### config.mk
export PLATFORM = asap7
export DESIGN_NAME = sram_copy_engine_flat
export DESIGN_NICKNAME = d
export VERILOG_FILES = /design/src/rtl/sram_copy_engine_if.sv /design/src/rtl/sram_copy_engine.sv /design/src/flat_wrapper.sv
export SDC_FILE = /design/constraint.sdc
export NUM_CORES = 1
export LEC_CHECK = 0
export ABC_CLOCK_PERIOD_IN_PS = 280
export BUFFER_PORTS_ARGS = -buffer_cell BUFx2_ASAP7_75t_R
export CELL_PAD_IN_SITES_DETAIL_PLACEMENT = 1
export CELL_PAD_IN_SITES_GLOBAL_PLACEMENT = 1
export CORE_ASPECT_RATIO = 0.5
export CORE_UTILIZATION = 46
export CORNER = BC
export DETAILED_ROUTE_END_ITERATION = 10
export PLACE_DENSITY_LB_ADDON = 0.1
export SYNTH_ARGS = -nofsm -noshare
export SYNTH_HDL_FRONTEND = slang
export SYNTH_SLANG_ARGS = --single-unit
### constraint.sdc
# times in ps, capacitances in fF
create_clock -name clk -period 280 [get_ports clk]
set_input_delay 56 -clock clk [delete_from_list [all_inputs] [get_ports clk]]
set_output_delay 56 -clock clk [all_outputs]
set_load 2 [all_outputs]
### src/rtl/sram_copy_engine_if.sv
// sram_copy_engine_if
//   Bundles the copy engine's command/status handshake together with its
//   SRAM bus.
//   master : the copy engine. It drives busy, done, Address, SRAMRead,
//            SRAMWrite and Datain. It samples start, src_addr, dst_addr,
//            length and Dataout.
//   slave  : the requester plus the SRAM. It drives the command inputs and
//            Dataout, and observes the engine outputs.
`timescale 1ns/1ps
interface sram_copy_engine_if;
  logic       start;
  logic [7:0] src_addr;
  logic [7:0] dst_addr;
  logic [7:0] length;
  logic       busy;
  logic       done;
  logic [7:0] Address;
  logic       SRAMRead;
  logic       SRAMWrite;
  logic [7:0] Datain;
  logic [7:0] Dataout;

  modport master (
    input  start, src_addr, dst_addr, length, Dataout,
    output busy, done, Address, SRAMRead, SRAMWrite, Datain
  );

  modport slave (
    output start, src_addr, dst_addr, length, Dataout,
    input  busy, done, Address, SRAMRead, SRAMWrite, Datain
  );
endinterface

### src/rtl/sram_copy_engine.sv
// sram_copy_engine
//   Byte-copy DMA engine that masters a 256x8 SRAM. A start pulse in IDLE
//   copies `length` bytes, walking upward from src_addr to dst_addr. Each
//   byte takes three cycles: a read (RD), a capture of the registered read
//   data (CAP), and a write (WR). Pointers wrap modulo 256.
//   Ports:
//     clk   : system clock, rising edge
//     Reset : synchronous, active-low reset
//     bus   : master side of sram_copy_engine_if. It carries the
//             start/src_addr/dst_addr/length command, the busy/done status,
//             and the Address/SRAMRead/SRAMWrite/Datain/Dataout SRAM port.
`timescale 1ns/1ps
module sram_copy_engine (
  input  logic               clk,
  input  logic               Reset,
  sram_copy_engine_if.master bus
);

  localparam int ADDR_W = 8;
  localparam int DATA_W = 8;

  localparam logic [2:0] S_IDLE = 3'd0;
  localparam logic [2:0] S_RD   = 3'd1;
  localparam logic [2:0] S_CAP  = 3'd2;
  localparam logic [2:0] S_WR   = 3'd3;
  localparam logic [2:0] S_DONE = 3'd4;

  logic [2:0]        state;
  logic [ADDR_W-1:0] src_ptr;
  logic [ADDR_W-1:0] dst_ptr;
  logic [7:0]        remaining;
  logic [DATA_W-1:0] data_buf;

  // Sequencer: the state and operand registers advance on the rising edge.
  always_ff @(posedge clk) begin
    if (!Reset) begin
      state     <= S_IDLE;
      src_ptr   <= '0;
      dst_ptr   <= '0;
      remaining <= '0;
      data_buf  <= '0;
    end else begin
      case (state)
        S_IDLE: begin
          if (bus.start) begin
            src_ptr   <= bus.src_addr;
            dst_ptr   <= bus.dst_addr;
            remaining <= bus.length;
            state     <= (bus.length != 8'd0) ? S_RD : S_DONE;
          end
        end
        S_RD: begin
          state <= S_CAP;
        end
        S_CAP: begin
          // The SRAM read is registered, so Dataout is valid only in this cycle.
          data_buf <= bus.Dataout;
          state    <= S_WR;
        end
        S_WR: begin
          // Pointers wrap naturally at 8 bits.
          src_ptr   <= src_ptr + 8'd1;
          dst_ptr   <= dst_ptr + 8'd1;
          remaining <= remaining - 8'd1;
          state     <= (remaining == 8'd1) ? S_DONE : S_RD;
        end
        S_DONE: begin
          state <= S_IDLE;
        end
        default: begin
          state <= S_IDLE;
        end
      endcase
    end
  end

  // Output decode: the outputs depend only on the registered state, so
  // every output reads 0 straight after a reset edge.
  always_comb begin
    bus.busy      = 1'b0;
    bus.done      = 1'b0;
    bus.Address   = '0;
    bus.SRAMRead  = 1'b0;
    bus.SRAMWrite = 1'b0;
    bus.Datain    = '0;
    case (state)
      S_RD: begin
        bus.Address  = src_ptr;
        bus.SRAMRead = 1'b1;
        bus.busy     = 1'b1;
      end
      S_CAP: begin
        bus.busy = 1'b1;
      end
      S_WR: begin
        bus.Address   = dst_ptr;
        bus.Datain    = data_buf;
        bus.SRAMWrite = 1'b1;
        bus.busy      = 1'b1;
      end
      S_DONE: begin
        bus.done = 1'b1;
      end
      default: begin
      end
    endcase
  end

endmodule
### src/flat_wrapper.sv
// flat-port wrapper written by rule: the top's interface ports become plain ports
module sram_copy_engine_flat 
  (clk, Reset, bus_start, bus_src_addr, bus_dst_addr, bus_length, bus_Dataout, bus_busy, bus_done, bus_Address, bus_SRAMRead, bus_SRAMWrite, bus_Datain);
  sram_copy_engine_if bus_i ();
  input  logic clk;
  input  logic Reset;
  input wire logic [$bits(bus_i.start)-1:0] bus_start;
  input wire logic [$bits(bus_i.src_addr)-1:0] bus_src_addr;
  input wire logic [$bits(bus_i.dst_addr)-1:0] bus_dst_addr;
  input wire logic [$bits(bus_i.length)-1:0] bus_length;
  input wire logic [$bits(bus_i.Dataout)-1:0] bus_Dataout;
  output wire logic [$bits(bus_i.busy)-1:0] bus_busy;
  output wire logic [$bits(bus_i.done)-1:0] bus_done;
  output wire logic [$bits(bus_i.Address)-1:0] bus_Address;
  output wire logic [$bits(bus_i.SRAMRead)-1:0] bus_SRAMRead;
  output wire logic [$bits(bus_i.SRAMWrite)-1:0] bus_SRAMWrite;
  output wire logic [$bits(bus_i.Datain)-1:0] bus_Datain;
  assign bus_i.start = bus_start;
  assign bus_i.src_addr = bus_src_addr;
  assign bus_i.dst_addr = bus_dst_addr;
  assign bus_i.length = bus_length;
  assign bus_i.Dataout = bus_Dataout;
  assign bus_busy = bus_i.busy;
  assign bus_done = bus_i.done;
  assign bus_Address = bus_i.Address;
  assign bus_SRAMRead = bus_i.SRAMRead;
  assign bus_SRAMWrite = bus_i.SRAMWrite;
  assign bus_Datain = bus_i.Datain;
  sram_copy_engine u_core (.clk(clk), .Reset(Reset), .bus(bus_i));
endmodule
### asap7_excerpts/config.mk
# Excerpt of asap7/config.mk
# The design's config.mk overrides what is set with ?=.
export DONT_USE_CELLS          = *x1p*_ASAP7* *xp*_ASAP7*
export DONT_USE_CELLS          += SDF* ICG*
export PLACE_DENSITY ?= 0.60
export MIN_ROUTING_LAYER       ?= M2
export MIN_CLK_ROUTING_LAYER   ?= M4
export MAX_ROUTING_LAYER       ?= M7
### asap7_excerpts/tech.lef
# Excerpt of asap7/lef/asap7_tech_1x_201209.lef
LAYER M1
  TYPE ROUTING ;
  DIRECTION VERTICAL ;
  PITCH 0.036 ;
  WIDTH 0.018 ;
END M1
LAYER M2
  TYPE ROUTING ;
  DIRECTION HORIZONTAL ;
  WIDTH 0.018 ;
  PITCH 0.045 0.036 ;
END M2
LAYER M3
  TYPE ROUTING ;
  DIRECTION VERTICAL ;
  PITCH 0.036 ;
  WIDTH 0.018 ;
END M3
LAYER M4
  TYPE ROUTING ;
  DIRECTION HORIZONTAL ;
  PITCH 0.048 ;
  WIDTH 0.024 ;
END M4
LAYER M5
  TYPE ROUTING ;
  DIRECTION VERTICAL ;
  PITCH 0.048 ;
  WIDTH 0.024 ;
END M5
LAYER M6
  TYPE ROUTING ;
  DIRECTION HORIZONTAL ;
  PITCH 0.064 ;
  WIDTH 0.032 ;
END M6
LAYER M7
  TYPE ROUTING ;
  DIRECTION VERTICAL ;
  PITCH 0.064 ;
  WIDTH 0.032 ;
  TYPE ROUTING ;
  DIRECTION VERTICAL ;
END M7
# Excerpt of asap7/lef/asap7sc7p5t_28_R_1x_220121a.lef
SITE asap7sc7p5t
  CLASS CORE ;
  SIZE 0.054 BY 0.270 ;
END asap7sc7p5t
### asap7_excerpts/setRC.tcl
# Excerpt of asap7/setRC.tcl
# Resistance in kohm and capacitance in fF, per um of wire. Final timing uses extracted values instead.
set_layer_rc -layer M2 -resistance 4.62311E-02 -capacitance 1.84542E-01
set_layer_rc -layer M3 -resistance 3.63251E-02 -capacitance 1.53955E-01
set_layer_rc -layer M4 -resistance 2.03083E-02 -capacitance 1.89434E-01
set_layer_rc -layer M5 -resistance 1.93005E-02 -capacitance 1.71593E-01
set_layer_rc -layer M6 -resistance 1.18619E-02 -capacitance 1.76146E-01
set_layer_rc -layer M7 -resistance 1.25311E-02 -capacitance 1.47030E-01
set_wire_rc -signal -resistance 3.23151E-02 -capacitance 1.73323E-01
set_wire_rc -clock -resistance 5.13971E-02 -capacitance 1.44549E-01
### asap7_excerpts/cells.lib
/* Parts of the Liberty data used for synthesis and timing (excerpt, values as in the source).
   Cells: for some kinds of gate, the type with the most total area after synthesis of the first
   run. Some cells of the worst setup path after layout of the first run are included. Delay tables
   are given for some arcs of that path, cut to the rows and columns near its slews and loads. Where
   several tables fit an arc's edges, the slowest sets its delay; tables that set no delay on this
   path are left out. Further tables are examples, with their first few index points only. Units and
   nominal conditions, the same in each file, are given once. Other cells, attributes and tables are
   omitted. */
/* asap7/lib/NLDM/asap7sc7p5t_AO_RVT_FF_nldm_211120.lib.gz */
library (asap7sc7p5t_AO_RVT_FF_nldm_211120) {
  delay_model : table_lookup;
  capacitive_load_unit (1,ff);
  leakage_power_unit : "1pW";
  time_unit : "1ps";
  voltage_unit : "1V";
  nom_temperature : 0;
  nom_voltage : 0.77;
  operating_conditions (PVT_0P77V_0C) {
    process : 1;
    temperature : 0;
    voltage : 0.77;
  }
  lu_table_template (delay_template_7x7_x1) {
    variable_1 : input_net_transition;
    variable_2 : total_output_net_capacitance;
  }
  cell (AO22x1_ASAP7_75t_R) {
    area : 0.13122;
    pin (Y) {
      direction : output;
      function : "(A1 * A2) + (B1 * B2)";
      timing () {
        related_pin : "B1";
        timing_sense : positive_unate;
        timing_type : combinational;
        when : "(!A1 * A2 * B2)";
        cell_rise (delay_template_7x7_x1) {
          index_1 ("20, 40");
          index_2 ("0.72, 1.44, 2.88");
          values ( \
            "17.6318, 20.1518, 24.5021", \
            "20.0805, 22.6702, 27.0969" \
          );
        }
      }
    }
    pin (A1) {
      direction : input;
      capacitance : 0.415121;
    }
    pin (A2) {
      direction : input;
      capacitance : 0.451093;
    }
    pin (B1) {
      direction : input;
      capacitance : 0.439486;
    }
    pin (B2) {
      direction : input;
      capacitance : 0.466129;
    }
  }
}
/* asap7/lib/NLDM/asap7sc7p5t_INVBUF_RVT_FF_nldm_220122.lib.gz */
library (asap7sc7p5t_INVBUF_RVT_FF_nldm_211120) {
  lu_table_template (delay_template_7x7_x1) {
    variable_1 : input_net_transition;
    variable_2 : total_output_net_capacitance;
  }
  cell (BUFx2_ASAP7_75t_R) {
    area : 0.0729;
    pin (Y) {
      direction : output;
      function : "A";
      timing () {
        related_pin : "A";
        timing_sense : positive_unate;
        timing_type : combinational;
        cell_rise (delay_template_7x7_x1) {
          index_1 ("5, 10");
          index_2 ("1.44, 2.88");
          values ( \
            "12.833, 15.1458", \
            "14.375, 16.6819" \
          );
        }
      }
    }
    pin (A) {
      direction : input;
      capacitance : 0.577042;
    }
  }
  cell (INVx1_ASAP7_75t_R) {
    area : 0.04374;
    pin (Y) {
      direction : output;
      function : "!A";
      timing () {
        related_pin : "A";
        timing_sense : negative_unate;
        timing_type : combinational;
        cell_rise (delay_template_7x7_x1) {
          index_1 ("10, 20, 40, 80");
          index_2 ("0.72, 1.44, 2.88, 5.76");
          values ( \
            "6.61307, 8.77241, 12.5882, 20.1878", \
            "8.68634, 11.5546, 16.0743, 23.6779", \
            "11.5826, 15.3862, 21.4407, 30.6086", \
            "15.5679, 20.7902, 28.861, 41.2033" \
          );
        }
        cell_fall (delay_template_7x7_x1) {
          index_1 ("40, 80");
          index_2 ("2.88, 5.76, 11.52");
          values ( \
            "18.6943, 27.2499, 40.9069", \
            "24.021, 35.6269, 53.035" \
          );
        }
      }
    }
    pin (A) {
      direction : input;
      capacitance : 0.683716;
    }
  }
}
/* asap7/lib/NLDM/asap7sc7p5t_OA_RVT_FF_nldm_211120.lib.gz */
library (asap7sc7p5t_OA_RVT_FF_nldm_211120) {
  power_lut_template (power_template_7x7_x1) {
    variable_1 : input_transition_time;
    variable_2 : total_output_net_capacitance;
  }
  cell (OA211x2_ASAP7_75t_R) {
    area : 0.11664;
    leakage_power () {
      value : 109.87;
    }
    pin (Y) {
      direction : output;
      function : "(A1 * B * C) + (A2 * B * C)";
      internal_power () {
        related_pin : "C";
        when : "(!A1 * A2 * B)";
        rise_power (power_template_7x7_x1) {
          index_1 ("5, 10");
          index_2 ("1.44, 2.88, 5.76");
          values ( \
            "0.241871, 0.248194, 0.257926", \
            "0.239628, 0.245737, 0.255553" \
          );
        }
      }
    }
    pin (A1) {
      direction : input;
      capacitance : 0.541166;
    }
    pin (A2) {
      direction : input;
      capacitance : 0.570419;
    }
    pin (B) {
      direction : input;
      capacitance : 0.437017;
    }
    pin (C) {
      direction : input;
      capacitance : 0.447261;
    }
  }
}
/* asap7/lib/NLDM/asap7sc7p5t_SIMPLE_RVT_FF_nldm_211120.lib.gz */
library (asap7sc7p5t_SIMPLE_RVT_FF_nldm_250407) {
  lu_table_template (delay_template_7x7) {
    variable_1 : input_net_transition;
    variable_2 : total_output_net_capacitance;
  }
  cell (NOR2x1_ASAP7_75t_R) {
    area : 0.08748;
    cell_leakage_power : 45.8729;
    leakage_power () {
      value : 45.8729;
    }
    pin (Y) {
      direction : output;
      function : "(!A * !B)";
    }
    pin (A) {
      direction : input;
      capacitance : 1.08944;
    }
    pin (B) {
      direction : input;
      capacitance : 1.10419;
    }
  }
  cell (OR3x2_ASAP7_75t_R) {
    area : 0.10206;
    pin (Y) {
      direction : output;
      function : "(A) + (B) + (C)";
      timing () {
        related_pin : "B";
        timing_sense : positive_unate;
        timing_type : combinational;
        cell_fall (delay_template_7x7) {
          index_1 ("20, 40, 80");
          index_2 ("5.76, 11.52");
          values ( \
            "34.8466, 42.7785", \
            "39.1263, 47.0778", \
            "45.8467, 53.9963" \
          );
        }
      }
    }
    pin (A) {
      direction : input;
      capacitance : 0.654571;
    }
    pin (B) {
      direction : input;
      capacitance : 0.613134;
    }
    pin (C) {
      direction : input;
      capacitance : 0.643408;
    }
  }
}
/* asap7/lib/NLDM/asap7sc7p5t_SEQ_RVT_FF_nldm_220123.lib */
library (asap7sc7p5t_SEQ_RVT_FF_nldm_220123) {
  lu_table_template (delay_template_7x7) {
    variable_1 : input_net_transition;
    variable_2 : total_output_net_capacitance;
  }
  power_lut_template (passive_power_template_7x1) {
    variable_1 : input_transition_time;
  }
  cell (DFFHQNx1_ASAP7_75t_R) {
    area : 0.2916;
    leakage_power () {
      value : 150.698;
    }
    pin (QN) {
      direction : output;
      function : "IQN";
      timing () {
        related_pin : "CLK";
        timing_sense : non_unate;
        timing_type : rising_edge;
        cell_rise (delay_template_7x7) {
          index_1 ("5, 10, 20");
          index_2 ("2.88, 5.76, 11.52");
          values ( \
            "42.5329, 51.6495, 67.6078", \
            "44.0722, 53.2093, 69.1807", \
            "46.6707, 55.7888, 71.7458" \
          );
        }
      }
    }
    pin (CLK) {
      direction : input;
      capacitance : 0.52201;
      internal_power () {
        when : "(!D * !QN)";
        fall_power (passive_power_template_7x1) {
          index_1 ("5, 10");
          values ( \
            "0.729938, 0.724046" \
          );
        }
      }
    }
    pin (D) {
      direction : input;
      capacitance : 0.62135;
    }
    ff (IQN,IQNN) {
      clocked_on : "CLK";
      next_state : "!D";
    }
  }
}
[Word-level counts from Yosys, hierarchy flattened]
Cells that the tools add are included.
Operators by class
  add/sub/neg operators: 3
  eq/ne operators: 6
  multiplexer cells: 16
  reduce and logical (&&, ||, !) cells: 5
Operator list (count)
  $pmux 8 s2: 4
  $mux 8: 4
  $add 8x1->8 const B: 2
  $pmux 3 s4: 1
  $mux 3: 3
  $eq 8x1->1 const B: 1
  $reduce_bool 8->1: 1
  $sub 8x1->8 const B: 1
  $eq 3x2->1 const B: 2
  $mux 1: 4
  $eq 3x1->1 const B: 1
  $eq 3x3->1 const B: 1
  $logic_not 3->1: 1
  $reduce_or 3->1: 1
  $ne 2x2->1 const B: 1
  $reduce_and 2->1: 1
  $reduce_bool 2->1: 1
Storage, ports and cells
  register bits after elaboration: 35
  bits of input ports: 35
  output and inout bits: 20

[Depth between registers and ports, before layout]
Gate-level depths: netlist of the first run.
  depth after elaboration: 4
  depth in mapped cells: 7
  mapped depth without buffers: 5

[Worst setup path before layout of the first run]
Ideal clock, no wire load.
  path type: register to output
  start point: register u_core.state[2]
  end point: output bus_Address[3]
  data arrival time: 153.1 ps
  setup slack: 70.9 ps
  stages on the path, launching flop included: 7
  path buffers: 3
  cells stage by stage: DFFHQNx1 -> BUFx6f -> INVx2 -> OR3x2 -> BUFx3 -> BUFx3 -> OAI22x1
Between the ends
  longest elaborated chain between the ends: 2
Ends and longest elaborated chain
  from (decl): RTL line sram_copy_engine.sv:28  | logic [2:0] state;
  from (signal assigned): RTL line sram_copy_engine.sv:49  | state <= (bus.length != 8'd0) ? S_RD : S_DONE;
  from (signal assigned): RTL line sram_copy_engine.sv:65  | state <= (remaining == 8'd1) ? S_DONE : S_RD;
  $eq 3x2->1 / $eq 3x1->1 (equally long branches): RTL line sram_copy_engine.sv:86  | case (state)
  $pmux 8 s2 (*): RTL line sram_copy_engine.sv:86
  to (decl): RTL line flat_wrapper.sv:14  | output wire logic [$bits(bus_i.Address)-1:0] bus_Address;
Mark *: on every way between the ends. The rest lies on a longest branch, timed or not.

[Worst setup path after layout of the first run]
  start point: register u_core.state[1]
  end point: output bus_Address[6]
The elaborated chain is that of the path after synthesis.

[Use of the excerpt's cells after synthesis of the first run]
Cells by type
  DFFHQNx1: count 35, total area 10.206 um2
  OA211x2: count 18, total area 2.100 um2
  NOR2x1: count 19, total area 1.662 um2
  BUFx2: count 13, total area 0.948 um2
  INVx1: count 19, total area 0.831 um2
  AO22x1: count 2, total area 0.262 um2
  OR3x2: count 1, total area 0.102 um2
  types not in the excerpt (30): count 139, total area 15.411 um2
  total: count 246, total area 31.522 um2

[Slew, load and delay along the final worst setup path of the first run]
Extracted parasitics: loads include the wires, and delays are computed at the effective capacitance, not at the whole load.
Start of the path
  path type: register to output
  clock arrival at the launching flip-flop: 40.8 ps
Arc by arc
  DFFHQNx1: pins CLK->QN, transitions rise->rise, wire delay to the input 0.0 ps, slew at the input 15.1 ps, output load 6.36 fF, cell delay 56.0 ps
  INVx1: pins A->Y, transitions rise->fall, wire delay to the input 0.4 ps, slew at the input 46.6 ps, output load 3.45 fF, cell delay 21.2 ps
  OR3x2: pins B->Y, transitions fall->fall, wire delay to the input 0.2 ps, slew at the input 27.9 ps, output load 9.49 fF, cell delay 40.7 ps
  INVx1: pins A->Y, transitions fall->rise, wire delay to the input 1.9 ps, slew at the input 33.4 ps, output load 2.18 fF, cell delay 16.8 ps
  AO22x1: pins B1->Y, transitions rise->rise, wire delay to the input 0.5 ps, slew at the input 21.7 ps, output load 0.78 fF, cell delay 18.0 ps
  BUFx2: pins A->Y, transitions rise->rise, wire delay to the input 0.0 ps, slew at the input 9.8 ps, output load 2.45 fF, cell delay 15.8 ps
End of the path
  data arrival time: 212.6 ps
  data required time: 224.0 ps
  setup slack: 11.4 ps

==> results of run 1 <==
power groups by stage:
stage | sequential (uW) | combinational, uW | clock (uW)
after floorplan | 235 | 115 | 0
after global placement | 243 | 123 | 0
after detailed placement | 243 | 125 | 0
after CTS | 237 | 126 | 142
after global routing | 238 | 131 | 148
final | 237 | 125 | 140
worst max-delay path, delay by kind of cell (launching register included):
family | cells | cell delay [ps]
flip-flops | 1 | 56
buffers and inverters | 3 | 54
AO/OA/AOI/OAI | 1 | 18
AND/OR/NAND/NOR | 1 | 41
cell usage after synthesis, types with 5 or more instances:
| master | number |
|---|---|
| AO32x1 | 9 |
| NOR2x1 | 19 |
| OA21x2 | 18 |
| NAND2x1 | 12 |
| INVx1 | 19 |
| OR4x1 | 13 |
| OR3x1 | 8 |
| AOI21x1 | 9 |
| OA211x2 | 18 |
| BUFx2 | 13 |
| OAI22x1 | 8 |
| AND2x2 | 7 |
| BUFx3 | 5 |
| AND3x1 | 7 |
| DFFHQNx1 | 35 |
routing by layer:
metal / share of wire (%) / up-vias / track usage (%) / wire length [um]
M3: 46 / 138 / 17.5 / 348
M1: - / 998 / - / -
M4: 7.6 / 32 / 3.08 / 57
M2: 43 / 1401 / 20.1 / 319
M5: 3.2 / 0 / 2.16 / 24
M7: 0 / - / 0 / 0
M6: 0 / 0 / 0 / 0
kinds of logic (layout without fill, tap and decap cells):
family / Yosys count / in the layout / synth area share (%)
flops: 35 / 35 / 32.4
buf+inv: 45 / 90 / 10.1
compound gates: 83 / 83 / 32.4
xor+xnor: 1 / 1 / 0.509
simple gates: 82 / 82 / 24.6
stage by stage:
stage / cells / area, um^2 / hold slack (ps) / power [uW] / util, %
CTS: 333 / 35.9 / 28.4 / 505 / 54.3
global route: 333 / 35.9 / 27.9 / 517 / 54.3
finish: 333 / 35.9 / 28.8 / 503 / 54.3
floorplan: 246 / 31.5 / 46.8 / 350 / -
global placement: 325 / 35.0 / 50.8 / 366 / 53.0
detailed placement: 325 / 35.0 / 51.6 / 368 / 53.0
registers in the layout, indices dropped and copies added (netlist names):
signal / count
u_core.data_buf: 8
u_core.remaining: 8
u_core.src_ptr: 8
u_core.dst_ptr: 8
u_core.state: 3
worst paths after layout:
check | slack [ps] | depth (start not counted) | to
max reg2reg | 62 | 6 | u_core.dst_ptr[4]
min reg2reg | 51 | 1 | u_core.src_ptr[1]
max | 11 | 5 | bus_Address[6]
min | 29 | 3 | u_core.remaining[2]
placed cells by master (no fill, tap or decap), drive strengths merged:
cell | netlist | routed
BUF | 23 | 68
DFFHQN | 35 | 35
INV | 22 | 22
NOR2 | 19 | 19
OA21 | 18 | 18
OA211 | 18 | 18
OR4 | 13 | 13
NAND2 | 12 | 12
AO32 | 9 | 9
AOI21 | 9 | 9
OR3 | 9 | 9
OAI22 | 8 | 8
AND2 | 7 | 7
AND3 | 7 | 7
AO21 | 5 | 5
AND4 | 4 | 4
OR5 | 4 | 4
AOI211 | 4 | 4
AND5 | 4 | 4
OAI21 | 3 | 3
AO22 | 2 | 2
OA31 | 2 | 2
AOI22 | 2 | 2
OR2 | 2 | 2
AO31 | 1 | 1
AO33 | 1 | 1
NOR3 | 1 | 1
AO221 | 1 | 1
XNOR2 | 1 | 1
area by class of cell:
cell class              instances  area [um^2]  share of cell area [%]
multi-input cells             166         18.1                    50.5
repair buffers                 60         4.46                    12.4
well taps                      42         1.22                    3.41
inverters                      22         1.02                    2.84
clock buffers                   8        0.889                    2.47
flip-flops and latches         35         10.2                    28.4
==> results_dict.tcl, run 1 <==
set metrics [dict create \
    status "finished clean" \
    final.fill_count 480 \
    dpl.hpwl_um 538 \
    place_ws_ps 49.6 \
    hold_viol 0 \
    hold_class "in -> reg" \
    synth_fp_nets 281 \
    ys.flop_type "DFFHQNx1" \
    startpoint_type "flop" \
    syn_area_per_cell_um2 0.128 \
    ios 55 \
    max_slew_margin_pct 64.6 \
    grt_pass1_wl_mm 1.22 \
    dieArea_um2 108 \
    regToRegStartpoint "u_core.state[1]" \
    ys_warn_count 1 \
    ctsHoldBuffers 0 \
    p_int_uw 350 \
    fin_crit_ps 269 \
    crit_start "u_core.state[1]" \
    start_util_pct 47.7 \
    worst_slack_ps 11.4 \
    ys_ff_latch 35 \
    p_leak_uw 0.0209 \
    seq_power_share_pct 47.1 \
    gp_congestion 0.528 \
    numCtsBuffers 5 \
    grt_pass1_vias 2582 \
    tightest_slew_ps 113 \
    syn_area_um2 31.5 \
    antenna_cells 0 \
    crit_path_top_delay_cell "DFFHQNx1" \
    critical_path_class "reg -> out" \
    cts_setup_buffers 0 \
    h-tree-depth 2 \
    first_pass_iters 3 \
    power_frac_clock_pct 27.9 \
    grt_start_max_net_pins 26 \
    crit_required_ps 224 \
    antenna_left 0 \
    cp_cell_sequence "INVx1, OR3x2, INVx1, AO22x1, BUFx2" \
    swShare_pct 30.3 \
    p_per_area_nw_per_um2 14000 \
    routedWlPerCell_um 2.25 \
    row_count 21 \
    drive_gt1_share_pct 42.6 \
    clock_sinks 35 \
    vias 2569 \
    worstSetupEndpointType "output port" \
    rsz0062_at_grt "false" \
    finClkSkew_ps 2.22 \
    cts_resized 0 \
    finalSetupViolCount 0 \
    maxCapViolations 0 \
    max_stage_delay_ps 56 \
    post-route-period-util_pct 95.9 \
    max_freq_mhz 3720 \
    io_buffers 54 \
    overflow 0 \
    slew_violations 0 \
    clockRootBuffer "BUFx4" \
    clk_latency_ps 42 \
    grt_usage_pct 8.80 \
    cts_tree "done" \
    core_um2 66.1 \
    die_w_um 13.7 \
    via_per_inst 7.71 \
    syn2layout_area_growth_pct 14.0 \
    synthCells 246 \
    irDropWorstVdd_mv 3.78 \
    drt_iter0_drc 61 \
    finalSetupTns_ps 0 \
    synth_top_cell_by_area "DFFHQNx1" \
    synthDominantCellAreaShare_pct 32.4 \
    nets 325 \
    die_h_um 7.85 \
    drc_errors 0 \
    drt-total-wl_um 749 \
    clock_path_buffers 2 \
    min_from "bus_length[2]" \
    pwr-share-comb_pct 25.0 \
    seq_area_frac_synth_pct 32.4 \
    cpMostUsedCell "INVx1" \
    clkTransAtPathRegs_ps 16 \
    netlist-cell-type-count 37 \
    ys_top_cells_by_area "DFFHQNx1 32%, OA211x2 6.7%, OA21x2 5.8%, NOR2x1 5.3%, OR4x1 4.2%" \
    worst_ep_arrival_time_ps 213 \
    path_max_fanout 9 \
    async_reset_ff_share_pct 0 \
    netSwitchingPower_uw 153 \
]
No activity file was read; power rests on OpenSTA's default activity.
==> run 2, diff against run 1 <==
- CORE_ASPECT_RATIO: 0.5 -> unset
==> results_dict.tcl, run 2 (synthesis gave the netlist of run 1 again) <==
set metrics [dict create \
    status "finished clean" \
    max_freq_mhz 3720 \
    ios 55 \
    via_per_inst 7.50 \
    tightest_slew_ps 110 \
    wl_m2_um 304 \
    vias 2633 \
    first_pass_iters 3 \
    fin_crit_ps 269 \
    rr_worst_depth 6 \
    p_per_area_nw_per_um2 13000 \
    gp_congestion 0.544 \
    final_common_cell "BUFx2" \
    antenna_left 0 \
    layout_common_cells "60 x BUFx2, 34 x DFFHQNx1, 19 x NOR2x1, 19 x INVx1" \
    finalSetupViolCount 0 \
    core_um2 66.5 \
    hold_class "in -> reg" \
    fin_area_um2 36.3 \
    cpLargestDelayFamily "buffers and inverters" \
    cp_num_buf_inv 3 \
    slew_violations 0 \
    path_max_fanout 13 \
    cp_cell_sequence "INVx2, OR3x2, BUFx3, NOR2x1, BUFx2" \
    die_h_um 10.3 \
    grt_usage_pct 8.86 \
    startpoint_type "flop" \
    cts_setup_buffers 0 \
    rsz0062_at_grt "false" \
    grt.busiest_layer "M2" \
    m3_length_um 352 \
    regToRegSetupSlack_ps 70 \
    row_count 30 \
    grt_pass1_vias 2518 \
    holdPathStages 3 \
    start_util_pct 47.4 \
    worstSetupEndpointType "output port" \
    max_slew_margin_pct 65.5 \
    placed_area_um2 35.6 \
    place_ws_ps 52.9 \
    use_m2_pct 20.3 \
    crit_cells 5 \
    use_m3_pct 17.0 \
    drt_iter0_drc 78 \
    worst_ep_arrival_time_ps 213 \
    clockRootBuffer "BUFx2" \
    clkTransAtPathRegs_ps 25 \
    grt_pass1_wl_mm 1.22 \
    hold_viol 0 \
    grt_use_m4_pct 2.66 \
    finClkSkew_ps 2.64 \
    hold_ws_ps 30.6 \
    max_stage_delay_ps 46 \
    overflow 0 \
    routedWlPerCell_um 2.13 \
    antenna_cells 0 \
    dieArea_um2 106 \
    nets 325 \
    crit_start "u_core.state[2]" \
    clock_sinks 35 \
    worst_slack_ps 11.2 \
    io_buffers 54 \
    syn2layout_area_growth_pct 15.0 \
    ctsHoldBuffers 0 \
    drive_gt1_share_pct 42.6 \
    wl_m4_um 56 \
    clk_latency_ps 39 \
    r2r-end "u_core.dst_ptr[4]" \
    crit_path_top_delay_cell "OR3x2" \
    cts_tree "done" \
    post-route-period-util_pct 96.0 \
    crit_required_ps 224 \
    maxCapViolations 0 \
    drt-total-wl_um 746 \
    numCtsBuffers 5 \
    grt_start_max_net_pins 26 \
    crit_end "bus_Datain[7]" \
    irDropWorstVdd_mv 2.94 \
    dpl.hpwl_um 541 \
    regToRegStartpoint "u_core.state[0]" \
    finalSetupTns_ps 0 \
    critical_path_class "reg -> out" \
    clock_path_buffers 2 \
    h-tree-depth 2 \
    drc_errors 0 \
    cts_resized 0 \
    die_w_um 10.3 \
    p_leak_uw 0.0206 \
]
## run 2: tightest hold or removal path: stages
cell and delay [ps]:
BUFx2 10, INVx1 5, AOI211x1 11
## run 2: stage by stage
stage / power (uW) / instances / util (%)
2_1_floorplan: 350 / 246 / -
3_3_place_gp: 367 / 343 / 53.5
3_5_place_dp: 368 / 343 / 53.5
4_1_cts: 474 / 351 / 54.5
5_1_grt: 489 / 351 / 54.5
6_report: 473 / 351 / 54.5
## run 2: worst min path at each step
stage | endpoint | slack [ps] | start
3_5_place_dp | u_core.src_ptr[1] | 51 | u_core.src_ptr[1]
6_report | u_core.src_ptr[4] | 31 | bus_src_addr[4]
4_1_cts | u_core.src_ptr[4] | 30 | bus_src_addr[4]
2_1_floorplan | u_core.src_ptr[1] | 47 | u_core.src_ptr[1]
5_1_grt | u_core.src_ptr[4] | 29 | bus_src_addr[4]
3_3_place_gp | u_core.src_ptr[1] | 50 | u_core.src_ptr[1]
## run 2: layout make-up
type / count / area [um^2]
fillers: 519 / 30.2
multi-input cells: 166 / 18.1
flip-flops and latches: 35 / 10.2
repair buffers: 60 / 4.46
well taps: 60 / 1.75
inverters: 22 / 1.04
clock buffers: 8 / 0.671
## run 2: routing by layer
layer	part of all wire, %	vias up
M3	47	158
M6	0	0
M2	41	1437
M7	0	-
M4	7.5	40
M1	-	998
M5	4.3	0
## run 2: power by group
group / switching (uW) / total (uW) / internal, uW
combinational: 63.9 / 125 / 61.0
sequential: 23.6 / 236 / 212
clock: 66.4 / 112 / 45.7
==> run 3, diff against run 2 <==
- CORE_ASPECT_RATIO: unset -> 0.6
==> results_dict.tcl, run 3 (synthesis gave the netlist of run 1 again) <==
set metrics [dict create \
    status "finished clean" \
    irDropWorstVdd_mv 5.65 \
    clk_latency_ps 42 \
    die_w_um 12.7 \
    top_layer "M5" \
    routedWlPerCell_um 2.20 \
    start_util_pct 47.7 \
    critical_path_class "reg -> out" \
    numCtsBuffers 5 \
    path_max_fanout 19 \
    cp_num_buf_inv 3 \
    drc_errors 0 \
    row_count 23 \
    first_pass_iters 3 \
    p_per_area_nw_per_um2 13900 \
    post-route-period-util_pct 97.3 \
    drive_gt1_share_pct 42.1 \
    clockRootBuffer "BUFx4" \
    max_stage_delay_ps 45 \
    regToRegSetupSlack_ps 72 \
    slew_violations 0 \
    cpLargestDelayFamily "buffers and inverters" \
    tightest_slew_ps 110 \
    antenna_cells 0 \
    gp_congestion 0.501 \
    syn2layout_area_growth_pct 14.5 \
    worst_ep_arrival_time_ps 216 \
    dpl.hpwl_um 538 \
    grt_pass1_vias 2466 \
    fin_area_um2 36.1 \
    antenna_left 0 \
    wl_m4_um 78 \
    max_slew_margin_pct 65.7 \
    layout_common_cells "54 x BUFx2, 35 x DFFHQNx1, 19 x NOR2x1, 19 x INVx1" \
    maxCapViolations 0 \
    dieArea_um2 107 \
    fin_crit_ps 272 \
    overflow 0 \
    via_per_inst 7.68 \
    placed_area_um2 35.2 \
    hold_class "in -> reg" \
    clkTransAtPathRegs_ps 17 \
    die_h_um 8.41 \
    p_leak_uw 0.0210 \
    core_um2 66.1 \
    h-tree-depth 2 \
    finalSetupViolCount 0 \
    ctsHoldBuffers 0 \
    drt_iter0_drc 61 \
    crit_required_ps 224 \
    final_common_cell "BUFx2" \
    wl_m2_um 315 \
    clock_sinks 35 \
    startpoint_type "flop" \
    grt_pass1_wl_mm 1.19 \
    vias 2580 \
    clock_path_buffers 2 \
    grt_usage_pct 8.65 \
    total_power_uw 503 \
    m3_length_um 321 \
    grt_start_max_net_pins 26 \
    io_buffers 54 \
    max_freq_mhz 3670 \
    cp_cell_sequence "INVx2, OR3x2, INVx4, AO22x1, BUFx2" \
    hold_viol 0 \
    cts_tree "done" \
    nets 325 \
    worstSetupEndpointType "output port" \
    drt-total-wl_um 739 \
    crit_path_top_delay_cell "OR3x2" \
    ios 55 \
    finClkSkew_ps 2.89 \
]
run 3: cell types whose count changed in the layout (fill, tap and decap cells not counted), sizes merged:
cell / before / now
BUF: 68 / 67
run 3: repair_timing:
action                     4_1_cts  5_1_grt
resized for setup                0        1
setup buffers                    0        0
setup endpoints to repair        0        2
run 3: final timing paths:
path / cells past startpoint / start / end
setup / recovery: 5 / u_core.state[2] / bus_Address[0]
hold reg to reg: 1 / u_core.src_ptr[1] / u_core.src_ptr[1]
hold / removal: 3 / bus_length[2] / u_core.remaining[2]
setup reg to reg: 6 / u_core.state[0] / u_core.dst_ptr[4]
run 3: per-layer routing:
layer  vias to the layer above  track usage [%]
M1                         997                -
M2                        1379             21.5
M3                         168             15.0
M4                          36             3.46
M5                           0             2.25
M6                           0                0
M7                           -                0
run 3: per-stage QoR:
step                worst slack, ps  hold WS, ps  TNS (ps)  utilization, %  std cells
detailed placement             51.4         51.3         0            53.3        329
finish                         7.53         28.6         0            54.6        336
global route                 -0.101         28.9    -0.101            54.6        336
global placement               54.5         52.1         0            53.3        329
CTS                            5.11         28.3         0            54.6        336
floorplan                      70.9         46.8         0               -        246
run 3: layout make-up:
| cell class | count | area, um^2 |
|---|---|---|
| flip-flops and latches | 35 | 10.2 |
| multi-input cells | 166 | 18.1 |
| repair buffers | 60 | 4.52 |
| well taps | 46 | 1.34 |
| inverters | 22 | 1.04 |
| clock buffers | 7 | 0.860 |
| fillers | 493 | 30.0 |
run 3: worst min-delay path, delay by kind of cell:
| kind | cells | cell delay [ps] |
|---|---|---|
| buffers and inverters | 1 | 12 |
| AOI/OAI and AO/OA | 2 | 14 |
run 3: power by group:
group	switching (uW)	internal, uW
Clock	65.1	75.4
Sequential	23.0	213
Combinational	64.7	61.2
